$ cat src/rtl/easyaxi_slv_pkg.sv
// easyaxi_slv_pkg
//   Shared easyaxi defines and the slave package.
//   The `AXI_* macros are the project-wide widths and encodings. They are
//   guarded so that another easyaxi block may define them first. The package
//   derives typed localparams from them and holds the captured-request record
//   and the beat address/response rules.
//   Optional feature macro used by this block: EASYAXI_SLV_ARBUF_EN.
//   No ports.

`ifndef EASYAXI_DEFINE_SV
`define EASYAXI_DEFINE_SV
`define AXI_ID_W        4
`define AXI_ADDR_W      16
`define AXI_LEN_W       8
`define AXI_SIZE_W      3
`define AXI_BURST_W     2
`define AXI_DATA_W      32
`define AXI_RESP_W      2
`define AXI_BURST_FIXED 2'b00
`define AXI_BURST_INCR  2'b01
`define AXI_BURST_WRAP  2'b10
`define AXI_SIZE_1B     3'b000
`define AXI_SIZE_2B     3'b001
`define AXI_SIZE_4B     3'b010
`define AXI_SIZE_8B     3'b011
`define AXI_SIZE_16B    3'b100
`define AXI_SIZE_32B    3'b101
`define AXI_SIZE_64B    3'b110
`define AXI_SIZE_128B   3'b111
`define AXI_RESP_OKAY   2'b00
`define AXI_RESP_SLVERR 2'b10
`endif

package easyaxi_slv_pkg;

  localparam int ID_W    = `AXI_ID_W;
  localparam int ADDR_W  = `AXI_ADDR_W;
  localparam int LEN_W   = `AXI_LEN_W;
  localparam int SIZE_W  = `AXI_SIZE_W;
  localparam int BURST_W = `AXI_BURST_W;
  localparam int DATA_W  = `AXI_DATA_W;
  localparam int RESP_W  = `AXI_RESP_W;

  typedef enum logic {
    ST_IDLE = 1'b0,
    ST_DATA = 1'b1
  } state_e;

  typedef struct packed {
    logic [ID_W-1:0]    id;
    logic [ADDR_W-1:0]  addr;
    logic [LEN_W-1:0]   len;
    logic [SIZE_W-1:0]  size;
    logic [BURST_W-1:0] burst;
  } ar_req_t;

  // Beat k address. Only INCR advances. WRAP and reserved bursts return an
  // error response, so they simply repeat the start address.
  // The sum wraps silently at the address width.
  function automatic logic [ADDR_W-1:0] beat_addr(input ar_req_t req,
                                                  input logic [LEN_W-1:0] cnt);
    logic [ADDR_W-1:0] off;
    off = ADDR_W'(cnt) << req.size;
    beat_addr = (req.burst == `AXI_BURST_INCR) ? req.addr + off : req.addr;
  endfunction

  function automatic logic beat_slverr(input ar_req_t req);
    logic bad_burst;
    logic bad_size;
    bad_burst = (req.burst != `AXI_BURST_FIXED) && (req.burst != `AXI_BURST_INCR);
    bad_size  = (32'd1 << req.size) > 32'(DATA_W / 8);
    beat_slverr = bad_burst | bad_size;
  endfunction

endpackage

$ cat src/rtl/easyaxi_slv_arbuf.sv
// easyaxi_slv_arbuf
//   Two-entry AR request FIFO. It is only built when EASYAXI_SLV_ARBUF_EN is
//   defined. The user never pushes when full and never pops when empty,
//   because arready and the pop condition are both derived from these flags.
// Ports:
//   clk, rst_n         clock, asynchronous active-low reset
//   i_push, i_data     write one request
//   i_pop              drop the head entry
//   o_data             head entry (valid when !o_empty)
//   o_full, o_empty    occupancy flags

`ifdef EASYAXI_SLV_ARBUF_EN
module easyaxi_slv_arbuf
  import easyaxi_slv_pkg::*;
(
  input  logic    clk,
  input  logic    rst_n,
  input  logic    i_push,
  input  ar_req_t i_data,
  input  logic    i_pop,
  output ar_req_t o_data,
  output logic    o_full,
  output logic    o_empty
);

  ar_req_t    r_mem [2];
  logic       r_wptr;
  logic       r_rptr;
  logic [1:0] r_cnt;

  always_ff @(posedge clk or negedge rst_n) begin
    if (!rst_n) begin
      r_wptr <= 1'b0;
      r_rptr <= 1'b0;
      r_cnt  <= 2'd0;
    end else begin
      if (i_push) r_wptr <= ~r_wptr;
      if (i_pop)  r_rptr <= ~r_rptr;
      case ({i_push, i_pop})
        2'b10:   r_cnt <= r_cnt + 2'd1;
        2'b01:   r_cnt <= r_cnt - 2'd1;
        default: r_cnt <= r_cnt;
      endcase
    end
  end

  // Storage needs no reset: an entry is only read after it has been written.
  always_ff @(posedge clk) begin
    if (i_push) r_mem[r_wptr] <= i_data;
  end

  assign o_data  = r_mem[r_rptr];
  assign o_full  = (r_cnt == 2'd2);
  assign o_empty = (r_cnt == 2'd0);

endmodule
`endif

$ cat src/rtl/easyaxi_slv.sv
// easyaxi_slv
//   AXI read-only slave burst engine. It accepts AR requests and returns
//   len+1 R beats. Each beat's data is the beat address, zero-extended.
//   Optional EASYAXI_SLV_ARBUF_EN adds a 2-entry AR FIFO. With it, a new
//   burst can start on the cycle after the previous rlast beat, with no gap.
// Ports:
//   clk, rst_n                    clock, asynchronous active-low reset
//   axi_slv_ar*                   AR channel (valid/ready, id, addr, len, size, burst)
//   axi_slv_r*                    R channel  (valid/ready, id, data, resp, last)
//
// state   | meaning
// --------+----------------------------------------------------------
// ST_IDLE | no burst active; ready to load a request
// ST_DATA | presenting beat r_cnt of the captured request on R

module easyaxi_slv
  import easyaxi_slv_pkg::*;
(
  input  logic                    clk,
  input  logic                    rst_n,
  input  logic                    axi_slv_arvalid,
  output logic                    axi_slv_arready,
  input  logic [`AXI_ID_W-1:0]    axi_slv_arid,
  input  logic [`AXI_ADDR_W-1:0]  axi_slv_araddr,
  input  logic [`AXI_LEN_W-1:0]   axi_slv_arlen,
  input  logic [`AXI_SIZE_W-1:0]  axi_slv_arsize,
  input  logic [`AXI_BURST_W-1:0] axi_slv_arburst,
  output logic                    axi_slv_rvalid,
  input  logic                    axi_slv_rready,
  output logic [`AXI_ID_W-1:0]    axi_slv_rid,
  output logic [`AXI_DATA_W-1:0]  axi_slv_rdata,
  output logic [`AXI_RESP_W-1:0]  axi_slv_rresp,
  output logic                    axi_slv_rlast
);

  state_e           r_state;
  state_e           w_state_nxt;
  ar_req_t          r_req;
  logic [LEN_W-1:0] r_cnt;
  logic [LEN_W-1:0] w_cnt_nxt;
  ar_req_t          w_ar_in;
  ar_req_t          w_load_req;
  logic             w_ar_hs;
  logic             w_r_hs;
  logic             w_last;
  logic             w_can_load;
  logic             w_load;

  assign w_ar_in    = {axi_slv_arid, axi_slv_araddr, axi_slv_arlen,
                       axi_slv_arsize, axi_slv_arburst};
  assign w_ar_hs    = axi_slv_arvalid & axi_slv_arready;
  assign w_r_hs     = axi_slv_rvalid & axi_slv_rready;
  assign w_last     = (r_cnt == r_req.len);
  // The engine can take a new request when idle, or when the last beat is
  // accepted this cycle.
  assign w_can_load = (r_state == ST_IDLE) | (w_r_hs & w_last);

`ifdef EASYAXI_SLV_ARBUF_EN
  logic    w_fifo_push;
  logic    w_fifo_pop;
  logic    w_fifo_full;
  logic    w_fifo_empty;
  ar_req_t w_fifo_head;

  // An empty FIFO is bypassed. This keeps the one-cycle AR-to-beat-0
  // latency when idle. Queued requests always go first, to keep order.
  assign w_fifo_pop  = w_can_load & ~w_fifo_empty;
  assign w_fifo_push = w_ar_hs & ~(w_can_load & w_fifo_empty);
  assign w_load      = w_can_load & (~w_fifo_empty | w_ar_hs);
  assign w_load_req  = w_fifo_empty ? w_ar_in : w_fifo_head;
  assign axi_slv_arready = ~w_fifo_full;

  easyaxi_slv_arbuf u_arbuf (
    .clk     (clk),
    .rst_n   (rst_n),
    .i_push  (w_fifo_push),
    .i_data  (w_ar_in),
    .i_pop   (w_fifo_pop),
    .o_data  (w_fifo_head),
    .o_full  (w_fifo_full),
    .o_empty (w_fifo_empty)
  );
`else
  // arready is high only in IDLE, so a handshake always lands in IDLE.
  assign w_load          = w_can_load & w_ar_hs;
  assign w_load_req      = w_ar_in;
  assign axi_slv_arready = (r_state == ST_IDLE);
`endif

  always_comb begin
    w_state_nxt = r_state;
    w_cnt_nxt   = r_cnt;
    case (r_state)
      ST_IDLE: begin
        if (w_load) begin
          w_state_nxt = ST_DATA;
          w_cnt_nxt   = '0;
        end
      end
      ST_DATA: begin
        if (w_r_hs) begin
          if (w_last) begin
            w_state_nxt = w_load ? ST_DATA : ST_IDLE;
            w_cnt_nxt   = '0;
          end else begin
            w_cnt_nxt = r_cnt + LEN_W'(1);
          end
        end
      end
      default: begin
        w_state_nxt = ST_IDLE;
        w_cnt_nxt   = '0;
      end
    endcase
  end

  always_ff @(posedge clk or negedge rst_n) begin
    if (!rst_n) begin
      r_state <= ST_IDLE;
      r_cnt   <= '0;
      r_req   <= '0;
    end else begin
      r_state <= w_state_nxt;
      r_cnt   <= w_cnt_nxt;
      if (w_load) r_req <= w_load_req;
    end
  end

  // The payload is a function of registered state only. It stays stable
  // while rready is low.
  assign axi_slv_rvalid = (r_state == ST_DATA);
  assign axi_slv_rid    = r_req.id;
  assign axi_slv_rdata  = DATA_W'(beat_addr(r_req, r_cnt));
  assign axi_slv_rresp  = beat_slverr(r_req) ? `AXI_RESP_SLVERR : `AXI_RESP_OKAY;
  // Gate with rvalid: the reset values make cnt == len.
  assign axi_slv_rlast  = axi_slv_rvalid & w_last;

endmodule

$ cat config.mk
export PLATFORM = asap7
export DESIGN_NAME = easyaxi_slv
export DESIGN_NICKNAME = d
export VERILOG_FILES = /design/src/rtl/easyaxi_slv_pkg.sv /design/src/rtl/easyaxi_slv_arbuf.sv /design/src/rtl/easyaxi_slv.sv
export SDC_FILE = /design/constraint.sdc
export NUM_CORES = 1
export LEC_CHECK = 0
export BUFFER_PORTS_ARGS = -buffer_cell BUFx2_ASAP7_75t_R
export CORE_ASPECT_RATIO = 1.75
export CORE_MARGIN = 1
export CORE_UTILIZATION = 33
export CORNER = TC
export DETAILED_ROUTE_END_ITERATION = 8
export PLACE_DENSITY = 0.58
export SYNTH_ARGS = -nofsm -noshare
export SYNTH_HDL_FRONTEND = slang
export SYNTH_SLANG_ARGS = --single-unit
$ cat constraint.sdc
# times in ps, capacitances in fF
create_clock -name clk -period 470 [get_ports clk]
set_clock_uncertainty 5 [all_clocks]
set_input_delay 70.5 -clock clk [delete_from_list [all_inputs] [get_ports clk]]
set_output_delay 70.5 -clock clk [all_outputs]
set_load 0.5 [all_outputs]
* Word level (Yosys, flattened, before mapping) *
Cells that the tools add are included.

word-level totals
  bits in registers = 42
  memories = 0
  latch bits = 0
  memory bits (read-only) = 0
  output and inout bits = 41
  RAM bits = 0

operators by class
  multipliers = 0
  multiplexer cells = 10
  div/mod/pow operators = 0
  shift operators = 2
  equality and inequality tests = 5
  bitwise gates (word level) = 8
  magnitude comparators = 1
  add/sub/neg operators = 2
  reductions and logical operators = 3

operator list
  operator                count
  $gt A32 B3 Y1 const B   1
  $shl A1 B3 Y32 const A  1
  $mux W8                 3
  $add A16 B16 Y16        1
  $mux W16                1
  $pmux W8 S2             1
  $shl A8 B3 Y16          1
  $add A8 B1 Y8 const B   1
  $eq A8 B8 Y1            1
  $ne A2 B1 Y1 const B    3
  $and A1 B1 Y1           5
  $mux W1                 3
  $eq A2 B1 Y1 const B    1
  $mux W2                 1
  $or A1 B1 Y1            2
  $pmux W1 S2             1
  $reduce_and A2 Y1       1
  $reduce_bool A2 Y1      1
  $logic_and A1 B1 Y1     1
  $not A1 Y1              1

* Logic depth before layout (Yosys ltp) *
Gate-level depths: netlist of run 1.

  depth after elaboration = 8
  gate-level depth with buffers = 14
  mapped depth without buffers = 13

* Worst setup path after synthesis of run 1 *
No wires, ideal clock.

  path kind = reg-to-output
  start = reg r_cnt[0]
  end = out axi_slv_rdata[10]
  setup slack = -56.0 ps
  stages on the path, launching flop included = 14
  arrival = 450.4 ps
  cells stage by stage = DFFASRHQNx1 -> INVx1 -> OA211x2 -> AND2x2 -> FAx1 -> INVx1 -> OA211x2 -> OA31x2 -> MAJx2 -> MAJx2 -> AOI21x1 -> XNOR2x2 -> AND2x2 -> XNOR2x1

on the way
  longest elaborated chain between the ends = 3

RTL lines
  element                   line                   source
  start: declaration        easyaxi_slv.sv:39      logic [LEN_W-1:0] r_cnt;
  start signal: assignment  easyaxi_slv.sv:124     r_cnt <= w_cnt_nxt;
  $shl A8 B3 Y16            easyaxi_slv_pkg.sv:63  off = ADDR_W'(cnt) << req.size;
  $add A16 B16 Y16          easyaxi_slv_pkg.sv:64  beat_addr = (req.burst == `AXI_BURST_INCR) ? req.addr + off : req.addr;
  $mux W16                  easyaxi_slv_pkg.sv:64
  end: declaration          easyaxi_slv.sv:31      output logic [`AXI_DATA_W-1:0] axi_slv_rdata,

Every way passes these cells.

* Worst setup path after layout of run 1 *
  start = reg r_req[2] (netlist name)
  end = out axi_slv_rdata[10]

on the way
  longest elaborated chain between the ends = 3

RTL lines
  element                   line                   source
  start: declaration        easyaxi_slv.sv:38      ar_req_t r_req;
  start signal: assignment  easyaxi_slv.sv:125     if (w_load) r_req <= w_load_req;
  $shl A8 B3 Y16            easyaxi_slv_pkg.sv:63
  $add A16 B16 Y16          easyaxi_slv_pkg.sv:64
  $mux W16                  easyaxi_slv_pkg.sv:64

Every way passes these cells.

==> results.md, run 1 <==
* Comb power frac at 46.6%
* Pint at 0.1968 mW
* Synth Area per Inst at 0.1268 µm²
* CP max stage delay at 71 ps
* Layout net count at 645
* Switching Share at 35.06%
* Area grow syn2layout at 30.75%
* Vias per inst at 6.019
* Clk pin slew, worst setup/hold paths at 28 ps
* Final HPWL DP at 1057 µm
* Post-DP Area at 69.78 µm²
* Max Cap Viol at 0
* RD Place Congestion at 0.5502
* WP data required at 395 ps
* Status: finished with violations
* Initial Util at 33.53%
* Clock buffer depth at 2
* TritonCTS clock tree: built
* Drt first pass iters at 4
* Critical path startpoint category: flop
* Die span in y at 19.15 µm
* Flops & latches, synth at 42
* Seq pwr share at 30.1%
* Core Area at 165.3 µm²
* Post-synth top cells: AO21x1 (50), DFFASRHQNx1 (42), BUFx2 (38), INVx1 (33), XNOR2x2 (31)
* Die extent in x at 11.80 µm
* Global-route wire length before repair at 2049 µm
* Slowest CP cell: DFFASRHQNx1
* Switch Pwr at 0.1062 mW
* Unrepaired setup endpoints after global routing: true
* CTS H-Tree Depth at 2
* Pre-CTS setup slack at -55.52 ps
* Final worst path period need at 586.3 ps
* Max-slew headroom at 35.87%
* Die area at 225.9 µm²
* Wire length on M2 at 391 µm
* Avg WL per Cell at 1.792 µm
* # setup viols final at 13
* CP max FO at 5
* Sequential area share after synthesis at 28.72%
* GRT Residual Overflow at 0
* CTS Buf Count at 5
* Worst Setup Path Type: reg2out
* Proportion of layout cells with a drive suffix above 1 at 48.03%
* Max layer used: M5
* Cell area after layout at 72.48 µm²
* Pwr/cell area at 4182 nW/µm²
* Initial DRC count at 46
* Antenna Nets Post-Route at 0
* Critical path arrival at 511 ps
* GRT Util Overall at 7.229%
* Top cells by area, synth: DFFASRHQNx1 (29%), XNOR2x2 (9.0%), AO21x1 (7.9%)
* Tot Pwr at 0.3031 mW
* Distinct cell type count of the synthesized netlist at 36
* Clock Tree Root: BUFx4
* Clk pwr share at 23.3%
* Worst ir drop on vdd at 1670 µV
* Kind of end point of the critical path: output pin
* DR WL M4 at 82 µm
* Largest net degree at the start of global routing at 43
* Max Fclk at 1706 MHz
* Share of the synthesized area in the top cell type at 28.72%
* Cell Chain, Critical Path: BUFx6f, OA211x2, AND2x4, FAx1, INVx1, OA211x2, OA31x2, MAJx2, MAJx2, AOI21x1, XNOR2x2, AND2x4, XNOR2x1, BUFx3
* Inserted Diodes at 0
* Mapped Area at 55.43 µm²
* Period utilization at 124.7%
* Predominant post-synthesis flop cell: DFFASRHQNx1
* Cell Rows at 63
* HP Class: in2reg
* Drt total wl at 1315 µm
* WL M3 at 772 µm
* Failing checks: setup timing
* Worst skew pair latency at 59 ps
* FF-to-FF setup slack at 162 ps
* Final hold violations at 0
* Final hold slack at 21.90 ps
* Remaining routing DRC violations at 0
* Final setup margin at -116.3 ps
* Count leader, synth: AO21x1
* Slew @ Worst Pin at 205.2 ps
* CTS Hold Bufs at 0
* Leakage at 77.34 nW
* Port Buffer Count at 60
* Vias in the first global route at 4,379
* Fraction of registers with async set/reset at 100.0%
* Vias at 4,418
* Post-Syn Instances at 437
* CTS sink cnt at 42
* Synth Warn # at 1
* Dominant cell type by area after synthesis: DFFASRHQNx1
* Max-slew violations at 0
* Ports at 78
-- power groups by stage --
stage          clock, mW  combinational, mW  sequential, mW
6_report          0.0706              0.141          0.0913
5_1_grt           0.0753              0.147          0.0919
4_1_cts           0.0723              0.140          0.0915
3_5_place_dp           0              0.135          0.0927
3_3_place_gp           0              0.134          0.0928
2_1_floorplan          0             0.0857          0.0961
-- registers in the layout, summed over array words and instances, names as in the netlist --
register / flops
axi_slv_rvalid: 1
axi_slv_rid: 4
r_cnt: 8
r_req: 29
-- cell families (layout without fill, tap and decap cells) --
family | Yosys count | after routing | synth area share, %
and+or+nand+nor | 144 | 144 | 23.17
AOI/OAI and AO/OA | 123 | 123 | 24.62
buffers and inverters | 76 | 190 | 8.969
xor gates and xnor gates | 42 | 42 | 12.34
DFF | 42 | 42 | 28.72
adders and majority gates | 8 | 8 | 2.025
other | 2 | 59 | 0.1578
-- timing repair --
item / CTS / global route
pin swaps: 33 / 9
cloned: 2 / 0
resized for setup: 22 / 1
endpoints found under the setup margin: 13 / 14
setup buffers: 7 / 1
-- worst max-delay path, delay by kind of cell (launching register included) --
kind,cells,cell delay [ps]
compound gates,4,127
fa+ha+maj,3,87
flops,1,71
buf+inv,3,65
xor+xnor,2,60
simple gates,2,40
-- layout by cell type, fill, tap and decap left out, drive strengths merged --
cell type | synthesis | routed
OA221 | 1 | 1
XOR2 | 4 | 4
NOR3 | 1 | 1
BUF | 43 | 156
XNOR2 | 38 | 38
INV | 33 | 34
AND3 | 30 | 30
OR3 | 20 | 20
OAI21 | 7 | 7
AO21 | 50 | 50
TIELO | 1 | 17
MAJ | 7 | 7
TIEHI | 1 | 42
NAND2 | 21 | 21
NOR2 | 25 | 25
DFFASRHQN | 42 | 42
FA | 1 | 1
AO221 | 3 | 3
AND4 | 8 | 8
AOI21 | 6 | 6
OA31 | 3 | 3
AO32 | 8 | 8
AND2 | 30 | 30
OA211 | 26 | 26
AO211 | 1 | 1
OR2 | 7 | 7
OA21 | 15 | 15
AO31 | 3 | 3
OR4 | 2 | 2
-- final timing paths --
path | from | endpoint | cells after the start
max in group asynchronous | rst_n | axi_slv_rid[3]$_DFFE_PN0P_ | 1
worst min register to register | axi_slv_rid[2]$_DFFE_PN0P_ | axi_slv_rid[2]$_DFFE_PN0P_ | 2
worst max-delay path | r_req[2]$_DFFE_PN0P_ | axi_slv_rdata[10] | 14
min in group asynchronous | rst_n | r_req[24]$_DFFE_PN0P_ | 1
worst max register to register | r_cnt[2]$_DFFE_PN0P_ | r_cnt[7]$_DFFE_PN0P_ | 7
worst min-delay path | axi_slv_araddr[12] | r_req[25]$_DFFE_PN0P_ | 2
-- layout make-up --
cell class / instances / area, µm²
Timing Repair Buffer: 149 / 13.15
Clock buffer: 7 / 0.7873
Multi-Input combinational cell: 317 / 34.80
Sequential cell: 42 / 15.92
Tie cell: 59 / 2.581
Tap cell: 126 / 3.674
Inverter: 33 / 1.458
Fill cell: 891 / 92.86
Clock inverter: 1 / 0.1021
-- metrics by stage --
stage / setup TNS (ps) / util (%) / instances
CTS: -1217 / 43.77 / 733
floorplan: -171.3 / - / 494
global route: -1396 / 43.84 / 734
global placement: -384.3 / 42.20 / 716
detailed placement: -428.3 / 42.20 / 716
finish: -1194 / 43.84 / 734
-- metal layers --
| metal | global-route usage [%] | vias to the layer above |
|---|---|---|
| M1 | - | 1756 |
| M2 | 11.90 | 2404 |
| M3 | 17.84 | 192 |
| M4 | 1.779 | 66 |
| M5 | 2.974 | 0 |
| M6 | 0 | 0 |
| M7 | 0 | - |
Note: power is estimated with default switching activity, not from simulation.
==> run 2, diff against run 1 <==
--- a/config.mk
+++ b/config.mk
@@ -5,13 +5,17 @@
 export SDC_FILE = /design/constraint.sdc
 export NUM_CORES = 1
 export LEC_CHECK = 0
+export ABC_AREA = 1
 export BUFFER_PORTS_ARGS = -buffer_cell BUFx2_ASAP7_75t_R
+export CELL_PAD_IN_SITES_DETAIL_PLACEMENT = 0
+export CELL_PAD_IN_SITES_GLOBAL_PLACEMENT = 1
 export CORE_ASPECT_RATIO = 1.75
 export CORE_MARGIN = 1
 export CORE_UTILIZATION = 33
 export CORNER = TC
 export DETAILED_ROUTE_END_ITERATION = 8
-export PLACE_DENSITY = 0.58
+export PLACE_DENSITY = 0.69
+export RECOVER_POWER = 25
 export SYNTH_ARGS = -nofsm -noshare
 export SYNTH_HDL_FRONTEND = slang
 export SYNTH_SLANG_ARGS = --single-unit
==> results.md, run 2 <==
* Status: finished with violations (unchanged)
* Failing checks: setup timing (unchanged)
* Synth Warn # at 1 (unchanged)
* Post-DP Area at 84.26 µm² (was 69.78 µm²)
* HP Class: in2reg (unchanged)
* Post-synth top cells: NOR2x1 (78), INVx1 (75), AOI21x1 (73), OAI21x1 (70), NAND2x1 (59) (was AO21x1 (50), DFFASRHQNx1 (42), BUFx2 (38), INVx1 (33), XNOR2x2 (31))
* GRT Residual Overflow at 0 (unchanged)
* Crit path to: axi_slv_rdata[8] (was axi_slv_rdata[10])
* Global-route wire length before repair at 2968 µm (was 2049 µm)
* Max Fclk at 1910 MHz (was 1706 MHz)
* Period utilization at 111.4% (was 124.7%)
* CTS H-Tree Depth at 2 (unchanged)
* Layout Cells excl Fill at 933 (was 734)
* Area of the multi-input gates at 48.45 µm² (was 34.80 µm²)
* Max-slew violations at 0 (unchanged)
* FF-to-FF setup slack at 113 ps (was 162 ps)
* Final hold violations at 0 (unchanged)
* Mapped Area at 71.38 µm² (was 55.43 µm²)
* Commonest non-fill, non-tap cell in the layout: BUFx3 (unchanged)
* Count leader, synth: NOR2x1 (was AO21x1)
* Initial DRC count at 102 (was 46)
* Worst Setup Path Type: reg2out (unchanged)
* Drt first pass iters at 2 (was 4)
* GRT Util Overall at 8.411% (was 7.229%)
* Synth Area per Inst at 0.1146 µm² (was 0.1268 µm²)
* Flops & latches, synth at 42 (unchanged)
* Layout net count at 828 (was 645)
* CP max stage delay at 64 ps (was 71 ps)
* CTS sink cnt at 42 (unchanged)
* Core Area at 212.2 µm² (was 165.3 µm²)
* Drt total wl at 1889 µm (was 1315 µm)
* Die area at 281.4 µm² (was 225.9 µm²)
* Cell Chain, Critical Path: BUFx3, BUFx12f, NOR2x2, INVx2, AOI21x1, BUFx3, OAI21x1, AOI21x1, NOR2x1, NAND2x1, NOR2x1, AO21x1, XOR2x1, AO21x1, BUFx3 (was BUFx6f, OA211x2, AND2x4, FAx1, INVx1, OA211x2, OA31x2, MAJx2, MAJx2, AOI21x1, XNOR2x2, AND2x4, XNOR2x1, BUFx3)
* Vias per inst at 6.080 (was 6.019)
* Cell Rows at 71 (was 63)
* Area grow syn2layout at 26.41% (was 30.75%)
* Port Buffer Count at 60 (unchanged)
* Reg2reg end: r_req[23]$_DFFE_PN0P_ (was r_cnt[7]$_DFFE_PN0P_)
* RD Place Congestion at 0.5931 (was 0.5502)
* Kind of end point of the critical path: output pin (unchanged)
* TritonCTS clock tree: built (unchanged)
* Fraction of registers with async set/reset at 100.0% (unchanged)
* Top cells by area, synth: DFFASRHQNx1 (22%), AOI21x1 (12%), OAI21x1 (11%) (was DFFASRHQNx1 (29%), XNOR2x2 (9.0%), AO21x1 (7.9%))
* Clk pin slew, worst setup/hold paths at 27 ps (was 28 ps)
* Register area at 15.92 µm² (unchanged)
* Crit-path most repeated cell: BUFx3
* Max Cap Viol at 0 (unchanged)
* Critical path arrival at 448 ps (was 511 ps)
* Die span in y at 21.46 µm (was 19.15 µm)
* Most frequent cells in the layout: BUFx3 (91), AOI21x1 (73), NOR2x1 (70), OAI21x1 (70), INVx1 (65) (was BUFx3 (92), AO21x1 (50), BUFx2 (47), DFFASRHQNx1 (42), TIEHIx1 (42))
* WP depth at 15 (was 14)
* Max-slew headroom at 35.23% (was 35.87%)
* Inserted Diodes at 0 (unchanged)
* Remaining routing DRC violations at 0 (unchanged)
* Sequential area share after synthesis at 22.30% (was 28.72%)
* Proportion of layout cells with a drive suffix above 1 at 31.86% (was 48.03%)
* Pwr/cell area at 10,740 nW/µm² (was 4182 nW/µm²)
* FF-to-FF Start: axi_slv_rvalid$_DFF_PN0_ (was r_cnt[2]$_DFFE_PN0P_)
* # setup viols final at 14 (was 13)
* Vias at 5,673 (was 4,418)
* Share of the synthesized area in the top cell type at 22.30% (was 28.72%)
* Worst ir drop on vdd at 3803 µV (was 1670 µV)
* WP data required at 395 ps (about the same)
* Distinct cell type count of the synthesized netlist at 36 (unchanged)
* Final worst path period need at 523.5 ps (was 586.3 ps)
* Final HPWL DP at 1596 µm (was 1057 µm)
* Avg WL per Cell at 2.025 µm (was 1.792 µm)
* Clock buffer depth at 2 (unchanged)
* CP max FO at 8 (was 5)
* Clock Tree Root: BUFx4 (unchanged)
* Predominant post-synthesis flop cell: DFFASRHQNx1 (unchanged)
* Post-layout util at 42.52% (was 43.84%)
* Pre-CTS setup slack at -7.398 ps (was -55.52 ps)
* Inst Count DP at 896 (was 716)
* Fillers at 1,134 (was 891)
* Critical path startpoint category: flop (unchanged)
* Final setup margin at -53.47 ps (was -116.3 ps)
* Setup crit start: r_req[2]$_DFFE_PN0P_ (unchanged)
* CP top delay family: buffers and inverters (was compound AO/OA/AOI/OAI gates)
* Biggest register: r_req (unchanged)
* Slew @ Worst Pin at 207.3 ps (was 205.2 ps)
* CTS Hold Bufs at 0 (unchanged)
* Ports at 78 (unchanged)
* Number of flip-flops under the largest register name at 29 (unchanged)
* Slowest CP cell: DFFASRHQNx1 (unchanged)
* Antenna Nets Post-Route at 0 (unchanged)
* Post-Syn Instances at 623 (was 437)
* Die extent in x at 13.12 µm (was 11.80 µm)
* CP bufs+invs at 5 (was 3)
* Dominant cell type by area after synthesis: DFFASRHQNx1 (unchanged)
* Min-Delay Startpoint: axi_slv_araddr[14] (was axi_slv_araddr[12])
* CTS Buf Count at 5 (unchanged)
* Leakage at 83.34 nW (was 77.34 nW)
* Initial Util at 33.64% (was 33.53%)
* Worst skew pair latency at 59 ps (about the same)
* Vias in the first global route at 5,637 (was 4,379)
* FF-to-FF path depth at 4 (was 7)
* Unrepaired setup endpoints after global routing: true (unchanged)
* Cell area after layout at 90.24 µm² (was 72.48 µm²)
* Largest net degree at the start of global routing at 43 (unchanged)
run 2: cell types whose count changed in the layout (fill, tap and decap cells not counted), moves of 17 or more:
| cell | change |
|---|---|
| OA211x2 | -25 |
| OR3x1 | -17 |
| INVx1 | +33 |
| XOR2x2 | +17 |
| NOR2x1 | +45 |
| XNOR2x2 | -31 |
| OAI21x1 | +63 |
| AOI21x1 | +67 |
| NOR2x2 | +17 |
| NAND2x1 | +34 |
run 2: how the worst min path moves through the flow:
stage                                      end  slack (ps)  cells after the start
global route             r_req[27]$_DFFE_PN0P_          18                      2
floorplan           axi_slv_rid[0]$_DFFE_PN0P_          44                      0
global placement    axi_slv_rid[3]$_DFFE_PN0P_          65                      2
detailed placement  axi_slv_rid[2]$_DFFE_PN0P_          65                      2
CTS                      r_req[27]$_DFFE_PN0P_          19                      2
finish                   r_req[27]$_DFFE_PN0P_          22                      2
run 2: per-layer routing:
| metal | vias to the layer above | global-route usage (%) | wire length, µm |
|---|---|---|---|
| M1 | 2276 | - | - |
| M2 | 3138 | 14.46 | 566 |
| M3 | 205 | 21.00 | 1155 |
| M4 | 54 | 1.464 | 86 |
| M5 | 0 | 3.158 | 81 |
| M6 | 0 | 0 | 0 |
| M7 | - | 0 | 0 |
run 2: report_power, final:
group	switching [mW]	internal (mW)
sequential	0.0314	0.130
clock	0.0387	0.0387
combinational	0.405	0.326
total	0.475	0.494
run 2: cell type report:
| cell class | count | area share (%) |
|---|---|---|
| Clock buffer | 7 | 1.018 |
| Sequential cell | 42 | 17.64 |
| Inverter | 78 | 4.039 |
| Tap cell | 142 | 4.589 |
| Timing Repair Buffer | 156 | 15.80 |
| Clock inverter | 1 | 0.3555 |
| Tie cell | 59 | 2.860 |
| Multi-Input combinational cell | 448 | 53.69 |
run 2: worst reg2reg max path, stage delays in order (launching register included):
cell	delay (ps)
DFFASRHQNx1	106
AND2x2	45
BUFx3	38
INVx1	97
AO21x1	50
run 2: cells by family after synthesis:
kind of cell               synth area share (%)
AOI/OAI and AO/OA                         32.11
and+or+nand+nor                           28.25
buffers and inverters                     11.29
DFF                                       22.30
xor gates and xnor gates                  5.453
adders and majority gates                0.4698
other                                    0.1225
run 2: through the flow:
stage / TNS [ps] / hold WS [ps] / power [mW]
3_5_place_dp: -19.68 / 65.23 / 0.8358
3_3_place_gp: -9.206 / 64.96 / 0.8312
5_1_grt: -772.3 / 18.37 / 1.008
2_1_floorplan: 0 / 44.34 / 0.6821
6_report: -531.2 / 22.03 / 0.9690
4_1_cts: -551.2 / 19.49 / 0.9586
run 2: what timing repair did:
action,4_1_cts,5_1_grt
setup buffers,21,9
pin swaps,51,34
cloned,3,0
endpoints found under the setup margin,14,14
gates resized for setup,47,10
==> run 3, diff against run 2 <==
--- a/config.mk
+++ b/config.mk
@@ -8,13 +8,13 @@
 export ABC_AREA = 1
 export BUFFER_PORTS_ARGS = -buffer_cell BUFx2_ASAP7_75t_R
 export CELL_PAD_IN_SITES_DETAIL_PLACEMENT = 0
-export CELL_PAD_IN_SITES_GLOBAL_PLACEMENT = 1
+export CELL_PAD_IN_SITES_GLOBAL_PLACEMENT = 2
 export CORE_ASPECT_RATIO = 1.75
 export CORE_MARGIN = 1
 export CORE_UTILIZATION = 33
 export CORNER = TC
 export DETAILED_ROUTE_END_ITERATION = 8
-export PLACE_DENSITY = 0.69
+export PLACE_DENSITY = 0.81
 export RECOVER_POWER = 25
 export SYNTH_ARGS = -nofsm -noshare
 export SYNTH_HDL_FRONTEND = slang
==> results.md, run 3 (synthesis gave the netlist of run 2 again) <==
* Clock buffer depth at 2 (unchanged)
* Cell Rows at 71 (unchanged)
* Vias in the first global route at 5,581 (was 5,637)
* Initial DRC count at 84 (was 102)
* Layout Cells excl Fill at 912 (was 933)
* Core Area at 212.2 µm² (unchanged)
* Inst Count DP at 863 (was 896)
* Total Neg Setup Slack at -466.6 ps (was -531.2 ps)
* Failing checks: setup timing (unchanged)
* Worst skew pair latency at 61 ps (was 59 ps)
* Largest net degree at the start of global routing at 43 (unchanged)
* Most frequent cells in the layout: AOI21x1 (73), OAI21x1 (70), NOR2x1 (69), BUFx3 (66), INVx1 (65) (was BUFx3 (91), AOI21x1 (73), NOR2x1 (70), OAI21x1 (70), INVx1 (65))
* CP max stage delay at 63 ps (was 64 ps)
* HP Class: in2reg (unchanged)
* RD Place Congestion at 0.5699 (was 0.5931)
* Kind of end point of the critical path: output pin (unchanged)
* Vias per inst at 6.161 (was 6.080)
* Initial Util at 33.64% (unchanged)
* Final HPWL DP at 1559 µm (was 1596 µm)
* Post-layout util at 41.59% (was 42.52%)
* Layout net count at 807 (was 828)
* Final hold violations at 0 (unchanged)
* Ports at 78 (unchanged)
* Unrepaired setup endpoints after global routing: true (unchanged)
* Proportion of layout cells with a drive suffix above 1 at 29.87% (was 31.86%)
* CTS H-Tree Depth at 2 (unchanged)
* Port Buffer Count at 60 (unchanged)
* Biggest register: r_req (unchanged)
* Status: finished with violations (unchanged)
* CTS Buf Count at 5 (unchanged)
* Number of flip-flops under the largest register name at 29 (unchanged)
* Die extent in x at 13.12 µm (unchanged)
* GRT Util Overall at 8.274% (was 8.411%)
* Global-route wire length before repair at 2942 µm (was 2968 µm)
* Clock Tree Root: BUFx4 (unchanged)
* CP max FO at 6 (was 8)
* Inserted Diodes at 0 (unchanged)
* Die span in y at 21.46 µm (unchanged)
* Worst Setup Path Type: reg2out (unchanged)
* Period utilization at 110.2% (was 111.4%)
* Slew @ Worst Pin at 208.3 ps (was 207.3 ps)
* Slowest CP cell: DFFASRHQNx1 (unchanged)
* Critical path arrival at 442 ps (was 448 ps)
* TritonCTS clock tree: built (unchanged)
* Die area at 281.4 µm² (unchanged)
* Area grow syn2layout at 23.65% (was 26.41%)
* Tot Pwr at 0.9291 mW (was 0.9690 mW)
* Final setup margin at -47.87 ps (was -53.47 ps)
* Max Fclk at 1931 MHz (was 1910 MHz)
* Final worst path period need at 517.9 ps (was 523.5 ps)
* Max Cap Viol at 0 (unchanged)
* CTS sink cnt at 42 (unchanged)
* Critical path startpoint category: flop (unchanged)
* Pwr/cell area at 10,530 nW/µm² (was 10,740 nW/µm²)
* # setup viols final at 12 (was 14)
* WP data required at 395 ps (about the same)
* Worst ir drop on vdd at 2967 µV (was 3803 µV)
* Leakage at 79.08 nW (was 83.34 nW)
* Max-slew headroom at 34.92% (was 35.23%)
* Cell Chain, Critical Path: BUFx6f, BUFx4, NOR2x1, OAI21x1, AOI21x1, OAI21x1, NAND2x1, NOR2x1, AOI21x1, NAND2x1, NAND2x1, AOI21x1, XNOR2x1, BUFx2 (was BUFx3, BUFx12f, NOR2x2, INVx2, AOI21x1, BUFx3, OAI21x1, AOI21x1, NOR2x1, NAND2x1, NOR2x1, AO21x1, XOR2x1, AO21x1, BUFx3)
* Remaining routing DRC violations at 0 (unchanged)
* Commonest non-fill, non-tap cell in the layout: AOI21x1 (was BUFx3)
* Avg WL per Cell at 2.066 µm (was 2.025 µm)
* Max-slew violations at 0 (unchanged)
* GRT Residual Overflow at 0 (unchanged)
* Clk pin slew, worst setup/hold paths at 30 ps (was 27 ps)
* Vias at 5,619 (was 5,673)
* CTS Hold Bufs at 0 (unchanged)
* Antenna Nets Post-Route at 0 (unchanged)
* Drt total wl at 1884 µm (was 1889 µm)
* Drt first pass iters at 3 (was 2)
==> run 3: cell count changes in the layout (fill, tap and decap cells not counted), sizes merged <==
cell  delta
INV      +2
BUF     -23
==> run 3: metrics by stage <==
step / setup slack (ps) / hold WS (ps) / instance area, µm²
global placement: 4.779 / 64.85 / 81.37
CTS: -49.89 / 18.28 / 88.02
finish: -47.87 / 19.96 / 88.27
global route: -71.60 / 15.44 / 88.27
detailed placement: 2.560 / 64.62 / 81.37
floorplan: 18.93 / 44.34 / 73.88
==> run 3: critical path, delay by kind of cell (launching register included) <==
kind,cells,cell delay (ps)
AND/OR/NAND/NOR,5,108
AO/OA/AOI/OAI,5,91
buffers and inverters,3,87
flip-flops,1,63
XOR/XNOR,1,26
==> run 3: layer usage <==
layer | wire length, µm | vias up | GRT usage, %
M1 | - | 2234 | -
M2 | 586 | 3109 | 14.79
M3 | 1130 | 220 | 20.50
M4 | 90 | 52 | 1.464
M5 | 77 | 2 | 2.672
M6 | 0 | 2 | 0
M7 | 0 | - | 0
==> run 3: cell type report <==
| type | instances | area (µm²) |
|---|---|---|
| Sequential cell | 42 | 15.92 |
| Multi-Input combinational cell | 448 | 48.57 |
| Timing Repair Buffer | 135 | 12.33 |
| Fill cell | 1165 | 123.9 |
| Clock inverter | 3 | 0.5103 |
| Tap cell | 142 | 4.141 |
| Tie cell | 59 | 2.581 |
| Inverter | 78 | 3.703 |
| Clock buffer | 5 | 0.5103 |
==> run 3: path summary, 6_finish.rpt <==
path                                                  from                          to  depth (start not counted)  slack (ps)
worst max-delay path                  r_req[2]$_DFFE_PN0P_           axi_slv_rdata[15]                         14         -48
worst min-delay path                      axi_slv_arlen[3]        r_req[8]$_DFFE_PN0P_                          2          20
worst max register to register    axi_slv_rvalid$_DFF_PN0_        r_req[1]$_DFFE_PN0P_                          4         110
worst min register to register  axi_slv_rid[3]$_DFFE_PN0P_  axi_slv_rid[3]$_DFFE_PN0P_                          2          64
max in group asynchronous                            rst_n       r_req[25]$_DFFE_PN0P_                          1         377
min in group asynchronous                            rst_n       r_req[18]$_DFFE_PN0P_                          1          35
==> run 3: where the power goes <==
part	switching, mW	leakage [nW]	internal (mW)
clock network	0.0419	0.952	0.0233
logic	0.395	71.2	0.302
registers	0.0367	6.97	0.130
total	0.474	79.1	0.455
==> run 3: timing repair <==
action                                  CTS  global route
setup buffers                            37             1
cloned                                    3             0
hold endpoints to repair                  0             0
resized for setup                        43             8
endpoints found under the setup margin   13            14
pin swaps                                44            20
